<file path="src/rtl/reg_pipeline_pkg.sv">
// Shared constants for the elastic register pipeline: default geometry and the
// occupancy-counter width helper used by the RTL and by benches.
package reg_pipeline_pkg;

  localparam int WIDTH_DEF = 8;
  localparam int DEPTH_DEF = 3;

  // Bits needed to count 0..depth valid stages.
  function automatic int cnt_w(input int depth);
    return $clog2(depth + 1);
  endfunction

endpackage

</file>
<file path="src/rtl/reg_pipeline_stage.sv">
// One stage of the elastic pipeline: a valid bit plus a data word that loads
// from the previous stage whenever the stage is allowed to advance.
module reg_pipeline_stage #(
  parameter int               WIDTH     = 8,
  parameter logic [WIDTH-1:0] RESET_VAL = '0
) (
  input  logic             clk,
  input  logic             rst_n,
  input  logic             flush,
  input  logic             adv,
  input  logic             prev_valid,
  input  logic [WIDTH-1:0] prev_data,
  output logic             valid,
  output logic [WIDTH-1:0] data
);

  // NOTE: sequential state uses non-blocking assignments so every stage samples
  // its neighbour's pre-edge value; blocking here would collapse the pipeline.
  always_ff @(posedge clk) begin
    if (!rst_n || flush) begin
      valid <= 1'b0;
      data  <= RESET_VAL;
    end else if (adv) begin
      valid <= prev_valid;
      // A bubble moving through leaves the old data word in place.
      if (prev_valid) data <= prev_data;
    end
  end

endmodule

</file>
<file path="src/rtl/reg_pipeline.sv">
// DEPTH-stage elastic register pipeline with valid/ready on both sides,
// global hold (enable), synchronous flush and a registered occupancy count.
module reg_pipeline
  import reg_pipeline_pkg::*;
#(
  parameter int               WIDTH     = WIDTH_DEF,
  parameter int               DEPTH     = DEPTH_DEF,
  parameter logic [WIDTH-1:0] RESET_VAL = '0
) (
  input  logic                      clk,
  input  logic                      rst_n,
  input  logic                      enable,
  input  logic                      flush,
  input  logic [WIDTH-1:0]          in_data,
  input  logic                      in_valid,
  output logic                      in_ready,
  output logic [WIDTH-1:0]          out_data,
  output logic                      out_valid,
  input  logic                      out_ready,
  output logic [cnt_w(DEPTH)-1:0]   count
);

  localparam int CNT_W = cnt_w(DEPTH);

  logic [DEPTH-1:0] v;
  logic [WIDTH-1:0] d [DEPTH];
  logic [DEPTH-1:0] adv;
  logic             in_xfer;
  logic             out_xfer;
  logic [CNT_W-1:0] count_next;

  // The recursive ready chain unrolls to: stage i may advance if any stage at or
  // after i is empty, or the consumer is taking the last word. Walking from the
  // output end with an accumulator avoids a self-referencing vector.
  always_comb begin
    logic room;
    room = out_ready;
    adv  = '0;
    for (int i = DEPTH - 1; i >= 0; i--) begin
      room   = room | ~v[i];
      adv[i] = enable & room;
    end
  end

  assign in_ready  = adv[0] & ~flush;
  assign out_valid = v[DEPTH-1] & enable & ~flush;
  assign out_data  = d[DEPTH-1];
  assign in_xfer   = in_valid & in_ready;
  assign out_xfer  = out_valid & out_ready;

  for (genvar i = 0; i < DEPTH; i++) begin : g_stage
    if (i == 0) begin : g_first
      reg_pipeline_stage #(.WIDTH(WIDTH), .RESET_VAL(RESET_VAL)) u_stage (
        .clk        (clk),
        .rst_n      (rst_n),
        .flush      (flush),
        .adv        (adv[i]),
        .prev_valid (in_valid),
        .prev_data  (in_data),
        .valid      (v[i]),
        .data       (d[i])
      );
    end else begin : g_next
      reg_pipeline_stage #(.WIDTH(WIDTH), .RESET_VAL(RESET_VAL)) u_stage (
        .clk        (clk),
        .rst_n      (rst_n),
        .flush      (flush),
        .adv        (adv[i]),
        .prev_valid (v[i-1]),
        .prev_data  (d[i-1]),
        .valid      (v[i]),
        .data       (d[i])
      );
    end
  end

  // Internal moves conserve the number of valid words, so occupancy only
  // changes through the two boundary transfers.
  always_comb begin
    count_next = count;
    if (in_xfer && !out_xfer)      count_next = count + CNT_W'(1);
    else if (!in_xfer && out_xfer) count_next = count - CNT_W'(1);
  end

  always_ff @(posedge clk) begin
    if (!rst_n || flush) count <= '0;
    else                 count <= count_next;
  end

endmodule

</file>
<file path="config.mk">
export PLATFORM = ihp-sg13g2
export DESIGN_NAME = reg_pipeline
export DESIGN_NICKNAME = d
export VERILOG_FILES = /design/src/rtl/reg_pipeline_pkg.sv /design/src/rtl/reg_pipeline_stage.sv /design/src/rtl/reg_pipeline.sv
export SDC_FILE = /design/constraint.sdc
export NUM_CORES = 1
export LEC_CHECK = 0
export ABC_CLOCK_PERIOD_IN_PS = 1200
export BUFFER_PORTS_ARGS = -buffer_cell sg13g2_buf_4
export CAP_MARGIN = 20
export CORE_MARGIN = 25
export CORE_UTILIZATION = 50
export CTS_CLUSTER_DIAMETER = 50
export DETAILED_ROUTE_END_ITERATION = 6
export PLACE_DENSITY = 0.74
export SETUP_SLACK_MARGIN = 0.5
export SLEW_MARGIN = 5
export SYNTH_ARGS = -nofsm -noshare
export SYNTH_HDL_FRONTEND = slang
export SYNTH_SLANG_ARGS = --single-unit
</file>
<file path="constraint.sdc">
create_clock -name clk -period 1.2 [get_ports clk]
set_input_delay 0.24 -clock clk [delete_from_list [all_inputs] [get_ports clk]]
set_output_delay 0.24 -clock clk [all_outputs]
set_load 0.02 [all_outputs]
</file>
==> results of run 1 <==
-- metal layers --
metal | GRT usage (%) | wire, um
Metal5 | 0 | 0
Metal4 | 0.657 | 302
Metal3 | 7.44 | 2010
Metal2 | 12.2 | 2580
-- critical path, cell delays in order (launching register included) --
cell	delay [ps]
dfrbpq_2	200
nand3b_1	100
buf_2	110
o21ai_1	120
buf_2	120
mux2_2	180
mux2_1	130
-- power groups by stage --
stage	Combinational, mW	Sequential, mW	Clock [mW]
3_5_place_dp	0.0952	1.33	0
2_1_floorplan	0.0606	1.33	0
3_3_place_gp	0.0932	1.33	0
5_1_grt	0.118	1.32	0.567
6_report	0.109	1.32	0.514
4_1_cts	0.104	1.32	0.524
-- logic make-up after synthesis --
group           after synthesis  share of synthesized area [%]
flops                        29                           56.7
other cells                   1                          0.290
buf+inv                      20                           6.74
compound gates               15                           5.43
simple gates                 51                           17.7
mux                          18                           13.1
-- synthesized netlist by cell type --
cell           number
o21ai_1             3
nor2b_2             1
a21oi_1            12
tiehi               1
or3_1               1
nor2_1              5
nor2b_1            15
dlygate4sd1_1       1
nand3b_1            2
mux2_2              1
and2_1              1
buf_8               1
nand2b_1            2
nor3_1              2
nand2_1            18
nand3_1             2
inv_1               5
mux2_1             17
buf_1              11
dfrbpq_1           29
and3_1              2
buf_2               1
buf_4               1
-- final timing paths --
kind,from,end,slack [ps],depth (start not counted)
max reg2reg,g_stage[1].g_next.u_stage.valid,count[1],130,6
max,g_stage[1].g_next.u_stage.valid,count[1],130,6
min,in_valid,g_stage[0].g_first.u_stage.valid,280,4
min reg2reg,g_stage[1].g_next.u_stage.data[7],g_stage[2].g_next.u_stage.data[7],290,2
-- cell usage in the layout, fill, tap and decap left out --
cell      instances
buf_1            26
inv_2             1
and2_1            1
nor3_2            1
or3_1             1
nand3b_1          2
and3_1            1
buf_2             5
a21oi_1           7
nor3_1            1
buf_4            27
buf_8            13
a21oi_2           5
mux2_1           17
and3_2            1
o21ai_1           3
dfrbpq_2         11
nand2_2          10
nor2_1            4
dfrbpq_1         18
nand2_1           8
nor2b_1          10
nand2b_1          2
mux2_2            1
tiehi            29
nand3_1           2
inv_1             7
nor2_2            1
nor2b_2           6
-- layout make-up --
class | count | area, um2 | share of cell area, %
sequential | 29 | 1440 | 39.7
multi-input combinational | 84 | 1000 | 27.5
timing repair buffer | 62 | 802 | 22.1
tie | 29 | 210 | 5.80
clock buffer | 9 | 131 | 3.60
inverter | 5 | 29.0 | 0.800
clock inverter | 3 | 16.3 | 0.450
-- flip-flops by register name, indices dropped and copies added, names as in the netlist --
name,cells
count,2
g_stage.g_first.u_stage.data,8
g_stage.g_first.u_stage.valid,1
g_stage.g_next.u_stage.data,16
g_stage.g_next.u_stage.valid,2
-- per-stage QoR --
stage                     hold WS, ps  utilization, %  power [mW]
after floorplan                   271               -        1.39
after global placement            284            64.2        1.43
after detailed placement          285            64.2        1.43
after CTS                         275            73.7        1.95
after global routing              274            76.1        2.01
final                             280            76.1        1.94
-- timing repair --
item | CTS | global route
setup buffers | 17 | 8
pin swaps | 10 | 5
gates resized for setup | 36 | 9
endpoints found under the setup margin | 41 | 41
==> flow_summary.yaml, run 1 <==
power:
  p_switching_mw: 0.284
  power.leakage_nw: 101
  ir_drop_mv: 5.68
  internal_power_mw: 1.66
  p_seq_share_pct: 68.0
  combPwrFrac_pct: 5.6
  power_density_nw_per_um2: 536
  swShare_pct: 14.6
  clockPowerShare_pct: 26.4
routing:
  routedWlPerCell_um: 22.1
  final_antenna_net_count: 0
  via_per_inst: 5.10
  drtIter0Drc: 80
  drc: 0
  vias: 1127
  firstDrtPassIters: 4
  drt_wl_total_um: 4890
placed_design:
  place_ws_ps: 35.9
  dp_cells: 184
  placed_area_um2: 3060
  dp.final_hpwl_um: 3260
  place_congestion: 0.523
  port_buffers: 25
cts:
  clockBufferDepth: 2
  cts_max_level: 3
  insertion_delay_ps: 220
  cts_root_buf: "buf_4"
  path_clk_slew_ps: 40
  cts_buffers: 9
  cts_tree: "done"
  holdBufCountCts: 0
  clock-sinks: 29
sta:
  period_needed_ps: 1070
  clock_skew_ps: 7.00
  drv_slew: 0
  fanout_violations: 0
  hold_viol_final: 0
  tightestPinTransition_ps: 163
  fin_ws_ps: 128
  rsz0062_at_grt: "yes"
  relSlewSlack_pct: 93.5
  period_share_pct: 89.3
  setup_viol: 0
  tns_ps: 0
  fmax_ghz: 0.933
synthesis:
  yosysTopAreaCellShare_pct: 56.7
  yosys_warnings: 1
  ys_types: 23
  yosysSeqAreaShare_pct: 56.7
  ys_ff_latch: 29
  yosysTopAreaCell: "dfrbpq_1"
  syn_area_um2: 2500
  synth_cells: 134
  synth_area_leaders: "dfrbpq_1, mux2_1, nor2b_1"
  syn_area_per_cell_um2: 18.7
layout:
  final_nets: 234
  final_area_um2: 3630
  num_antenna_cells: 0
  area_growth_pct: 44.9
  drive_above_1_share_pct: 37.1
  stdcell_count: 221
  fillers: 195
setup_path:
  arrival_ps: 1180
  critPathKind: "flop to flop"
  startpoint_type: "flop"
  end_kind: "flop"
  cp.required_ps: 1300
  crit_fanout: 2
floorplan:
  num_rows: 18
  n_tap_cell: 0
  fp.dieW_um: 121
  ios: 26
  die_area_um2: 14600
  core_area_um2: 4770
  start_util_pct: 52.5
  die_h_um: 121
global_routing:
  grt_max_degree: 9
  grt_pass1_wl_um: 7500
  grt_usage_pct: 4.91
  grt_overflow: 0
  first_global_vias: 1170
  antenna_found_initial: 0
hold_path:
  hold_path_class: "input pin to flop"
flow_run:
  maxCapViolCount: 0
status:
  outcome: "completed"
(Power assumes the default switching activity.)
==> run 2: changes to the inputs <==
Settings changed: GPL_TIMING_DRIVEN set to 0.
==> run 2 against run 1 <==
Critical path depth grew 1. Highest routed layer unchanged. Critical path type unchanged. Largest cell class unchanged. Setup slack worse by 79 ps. Sequential share of layout area shrank 2.8 points. Largest power group unchanged. Routed wire length increased by 6.7%. Clock-buffer cell count unchanged.
==> flow_summary.yaml, run 2 (synthesized netlist as in run 1, its figures left out) <==
setup_path:
  cp.buffers_inverters: 3
  critPathMaxStageDelay_ps: 190
  cp.required_ps: 1300
  path_cells: "nand3b_1 -> o21ai_1 -> buf_2 -> buf_8 -> buf_16 -> mux2_1 -> nor2b_2"
  arrival_ps: 1250
  end_kind: "flop"
  crit_family: "buffers and inverters"
  crit_fanout: 8
  cp_slowest_cell: "dfrbpq_2"
  startpoint_type: "flop"
  critPathKind: "flop to flop"
hold_path:
  hold_path_class: "input pin to flop"
layout:
  layout.cells.most_common: "tiehi"
  largestRegisters: "g_stage.g_next.u_stage.data (16), g_stage.g_first.u_stage.data (8)"
  area_growth_pct: 54.3
  fillers: 179
  final_nets: 246
  num_antenna_cells: 0
  regMostFlops: "g_stage.g_next.u_stage.data"
  final_cell_mix: "tiehi, buf_4, dfrbpq_1"
  drive_above_1_share_pct: 35.6
  largest_register_ffs: 16
floorplan:
  die_h_um: 121
  fp.dieW_um: 121
  num_rows: 18
  ios: 26
  n_tap_cell: 0
  core_area_um2: 4770
  die_area_um2: 14600
  start_util_pct: 52.5
routing:
  drt-metal2-wl_um: 2950
  drc: 0
  vias: 1176
  drt_wl_total_um: 5220
  routedWlPerCell_um: 22.4
  wl_metal3_um: 2020
  firstDrtPassIters: 4
  via_per_inst: 5.05
  final_antenna_net_count: 0
  metal4_length_um: 241
  drtIter0Drc: 91
sta:
  tightestPinTransition_ps: 200
  fin_ws_ps: 49.0
  hold_viol_final: 0
  fanout_violations: 0
  fmax_ghz: 0.869
  relSlewSlack_pct: 92.0
  drv_slew: 0
  setup_viol: 0
  holdWs_ps: 282
  rsz0062_at_grt: "yes"
  period_share_pct: 95.9
  period_needed_ps: 1150
  clock_skew_ps: 7.57
placed_design:
  port_buffers: 25
  place_congestion: 0.511
  place_ws_ps: -296
  dp.final_hpwl_um: 3590
status:
  outcome: "completed"
global_routing:
  grt_max_degree: 9
  grt_overflow: 0
  top_usage_layer: "Metal2"
  antenna_found_initial: 0
  grt_util_metal2_pct: 13.9
  grt_pass1_wl_um: 8170
  grt_usage_pct: 5.27
  first_global_vias: 1220
  globalRoutemetal4Util_pct: 0.263
  grt_use_metal3_pct: 7.71
cts:
  insertion_delay_ps: 210
  cts_root_buf: "buf_4"
  cts_tree: "done"
  clockBufferDepth: 2
  cts_buffers: 9
  path_clk_slew_ps: 40
  clock-sinks: 29
  cts_max_level: 3
power:
  ir_drop_mv: 10.3
  power.leakage_nw: 92.8
  power_density_nw_per_um2: 509
  finalPower_mw: 1.97
flow_run:
  maxCapViolCount: 0
run 2: area by class of cell:
type,instances,area (um2),area share [%]
buffer,15,187,4.84
clock buffer,9,131,3.38
clock inverter,3,16.3,0.423
inverter,5,29.0,0.751
multi-input combinational,84,996,25.8
sequential,29,1430,36.9
tie,29,210,5.45
timing repair buffer,59,869,22.5
run 2: metal layers:
metal   part of all wire, %  vias to the layer above
Metal1                    -                      628
Metal2                   57                      512
Metal3                   39                       36
Metal4                  4.6                        0
Metal5                    0                        -
run 2: metrics by stage:
stage	TNS [ps]	instances	area [um2]	util, %
floorplan	0	162	2780	-
global placement	-2.86	187	3140	65.8
detailed placement	-2940	193	3180	66.7
finish	0	233	3860	81.1
global route	-80.7	233	3860	81.1
CTS	0	227	3730	78.2
run 2: what timing repair did:
action | in CTS | in global routing
setup buffers | 22 | 6
pin swaps | 5 | 4
hold buffers | 0 | 0
endpoints found under the setup margin | 41 | 41
resized for setup | 41 | 12
run 2: where the power goes:
group | total [mW] | internal (mW) | switching, mW
clock | 0.516 | 0.281 | 0.235
combinational | 0.131 | 0.0778 | 0.0531
sequential | 1.32 | 1.32 | 0.00289
total | 1.97 | 1.68 | 0.291
run 2: path summary, 6_finish.rpt:
path                                startpoint                                 end  slack, ps  cells past startpoint
max reg2reg    g_stage[2].g_next.u_stage.valid  g_stage[0].g_first.u_stage.data[7]         50                      7
max            g_stage[2].g_next.u_stage.valid  g_stage[0].g_first.u_stage.data[7]         50                      7
min reg2reg  g_stage[1].g_next.u_stage.data[7]   g_stage[2].g_next.u_stage.data[7]        300                      2
min                                 in_data[2]  g_stage[0].g_first.u_stage.data[2]        280                      3
run 2: worst register-to-register path, stage delays in order (launching register included):
cell and delay, ps:
dfrbpq_2 190, nand3b_1 140, o21ai_1 190, buf_2 130, buf_8 80, buf_16 70
mux2_1 150, nor2b_2 80
==> run 3: changes to the inputs <==
Settings changed: CORE_UTILIZATION 50 to 40, PLACE_DENSITY 0.74 to not set.
==> run 3 against run 2 <==
Via count decreased by 2.3%. Sequential share of layout area shrank 0.074 points. Clock skew is 1.9 ps lower. First-iteration DRC count fell by 44%. Flip-flop and latch count unchanged. Combinational power is essentially flat. Total power rose by 0.15%. Critical path type unchanged. Core utilization fell by 15 points.
==> flow_summary.yaml, run 3 (synthesized netlist as in run 1, its figures left out) <==
routing:
  drt_wl_total_um: 5130
  via_per_inst: 4.93
  drt-metal2-wl_um: 3050
  drc: 0
  vias: 1149
  drtIter0Drc: 51
  wl_metal3_um: 1950
  firstDrtPassIters: 4
  final_antenna_net_count: 0
  metal4_length_um: 130
  routedWlPerCell_um: 22.0
setup_path:
  crit_fanout: 3
  startpoint_type: "flop"
  cp.required_ps: 1300
  critPathMaxStageDelay_ps: 190
  arrival_ps: 1260
  reg2reg_from: "g_stage[2].g_next.u_stage.valid"
  cp_common_cell: "buf_1"
  crit_path_start: "g_stage[2].g_next.u_stage.valid"
  end_kind: "flop"
  critPathKind: "flop to flop"
  path_cells: "nand3b_1 -> o21ai_1 -> buf_1 -> buf_1 -> buf_1 -> mux2_2 -> mux2_1"
  cp_slowest_cell: "dfrbpq_2"
sta:
  setup_viol: 0
  relSlewSlack_pct: 93.8
  fmax_ghz: 0.860
  tns_ps: 0
  holdWs_ps: 281
  drv_slew: 0
  hold_viol_final: 0
  tightestPinTransition_ps: 156
  fanout_violations: 0
  rsz0062_at_grt: "yes"
  clock_skew_ps: 5.62
  period_share_pct: 96.8
  period_needed_ps: 1160
floorplan:
  die_area_um2: 16700
  num_rows: 20
  start_util_pct: 42.3
  fp.dieW_um: 129
  core_area_um2: 5910
  die_h_um: 129
  n_tap_cell: 0
  ios: 26
power:
  power_density_nw_per_um2: 508
  power.leakage_nw: 162
  ir_drop_mv: 5.89
global_routing:
  antenna_found_initial: 0
  grt_util_metal2_pct: 12.5
  first_global_vias: 1215
  grt_usage_pct: 4.52
  grt_pass1_wl_um: 7910
  grt_use_metal3_pct: 6.34
  top_usage_layer: "Metal2"
  grt_max_degree: 9
  globalRoutemetal4Util_pct: 0
  grt_overflow: 0
hold_path:
  hp-start: "in_data[4]"
  hold_path_class: "input pin to flop"
layout:
  fillers: 271
  final_cell_mix: "tiehi, buf_4, dfrbpq_1"
  stdcell_count: 233
  final_area_um2: 3880
  largestRegisters: "g_stage.g_next.u_stage.data (16), g_stage.g_first.u_stage.data (8)"
  final_nets: 246
  drive_above_1_share_pct: 37.8
  area_growth_pct: 54.9
  num_antenna_cells: 0
  final_core_util_pct: 65.6
  largest_register_ffs: 16
  layout.cells.most_common: "tiehi"
  regMostFlops: "g_stage.g_next.u_stage.data"
cts:
  cts_tree: "done"
  path_clk_slew_ps: 40
  insertion_delay_ps: 220
  cts_buffers: 9
  cts_max_level: 3
  clock-sinks: 29
  clockBufferDepth: 2
  cts_root_buf: "buf_4"
placed_design:
  dp_cells: 193
  place_congestion: 0.477
  placed_area_um2: 3180
  port_buffers: 25
  dp.final_hpwl_um: 3490
flow_run:
  maxCapViolCount: 0
status:
  outcome: "completed"
-- run 3: what timing repair did --
item	CTS	global route
resized for setup	40	19
pin swaps	5	8
setup buffers	22	6
hold buffers	0	0
cloned	0	0
endpoints found under the setup margin	41	41
-- run 3: per-stage QoR --
step	power [mW]	setup WS, ps
after floorplan	1.39	144
after global placement	1.43	-0.152
after detailed placement	1.44	-303
after CTS	1.98	102
after global routing	2.04	-59.9
final	1.97	37.9
-- run 3: area by class of cell --
type                       instances  area [um2]  area share (%)
clock buffer                       9         131            3.37
inverter                           5        29.0           0.749
buffer                            15         187            4.82
sequential                        29        1430            36.8
multi-input combinational         84        1010            26.1
tie                               29         210            5.43
timing repair buffer              59         865            22.3
clock inverter                     3        16.3           0.421
-- run 3: worst paths after layout --
| path | end | slack, ps | depth (start not counted) |
|---|---|---|---|
| worst max-delay path | count[1] | 40 | 7 |
| worst min-delay path | g_stage[0].g_first.u_stage.data[4] | 280 | 3 |
| worst max register to register | count[1] | 40 | 7 |
| worst min register to register | g_stage[2].g_next.u_stage.data[2] | 290 | 2 |
-- run 3: power by group --
part	internal (mW)	switching, mW
clock	0.281	0.237
combinational	0.0776	0.0537
sequential	1.32	0.00282
total	1.68	0.294
-- run 3: routing by layer --
metal | vias up | share of wire [%]
Metal3 | 21 | 38
Metal4 | 0 | 2.5
Metal1 | 627 | -
Metal2 | 501 | 59
Metal5 | - | 0
-- run 3: worst max-delay path, delay by kind of cell, from the launching register on --
kind | cells | cell delay, ps
DFF | 1 | 190
AOI/OAI and AO/OA | 1 | 170
buffers and inverters | 3 | 260
and+or+nand+nor | 1 | 120
muxes | 2 | 310
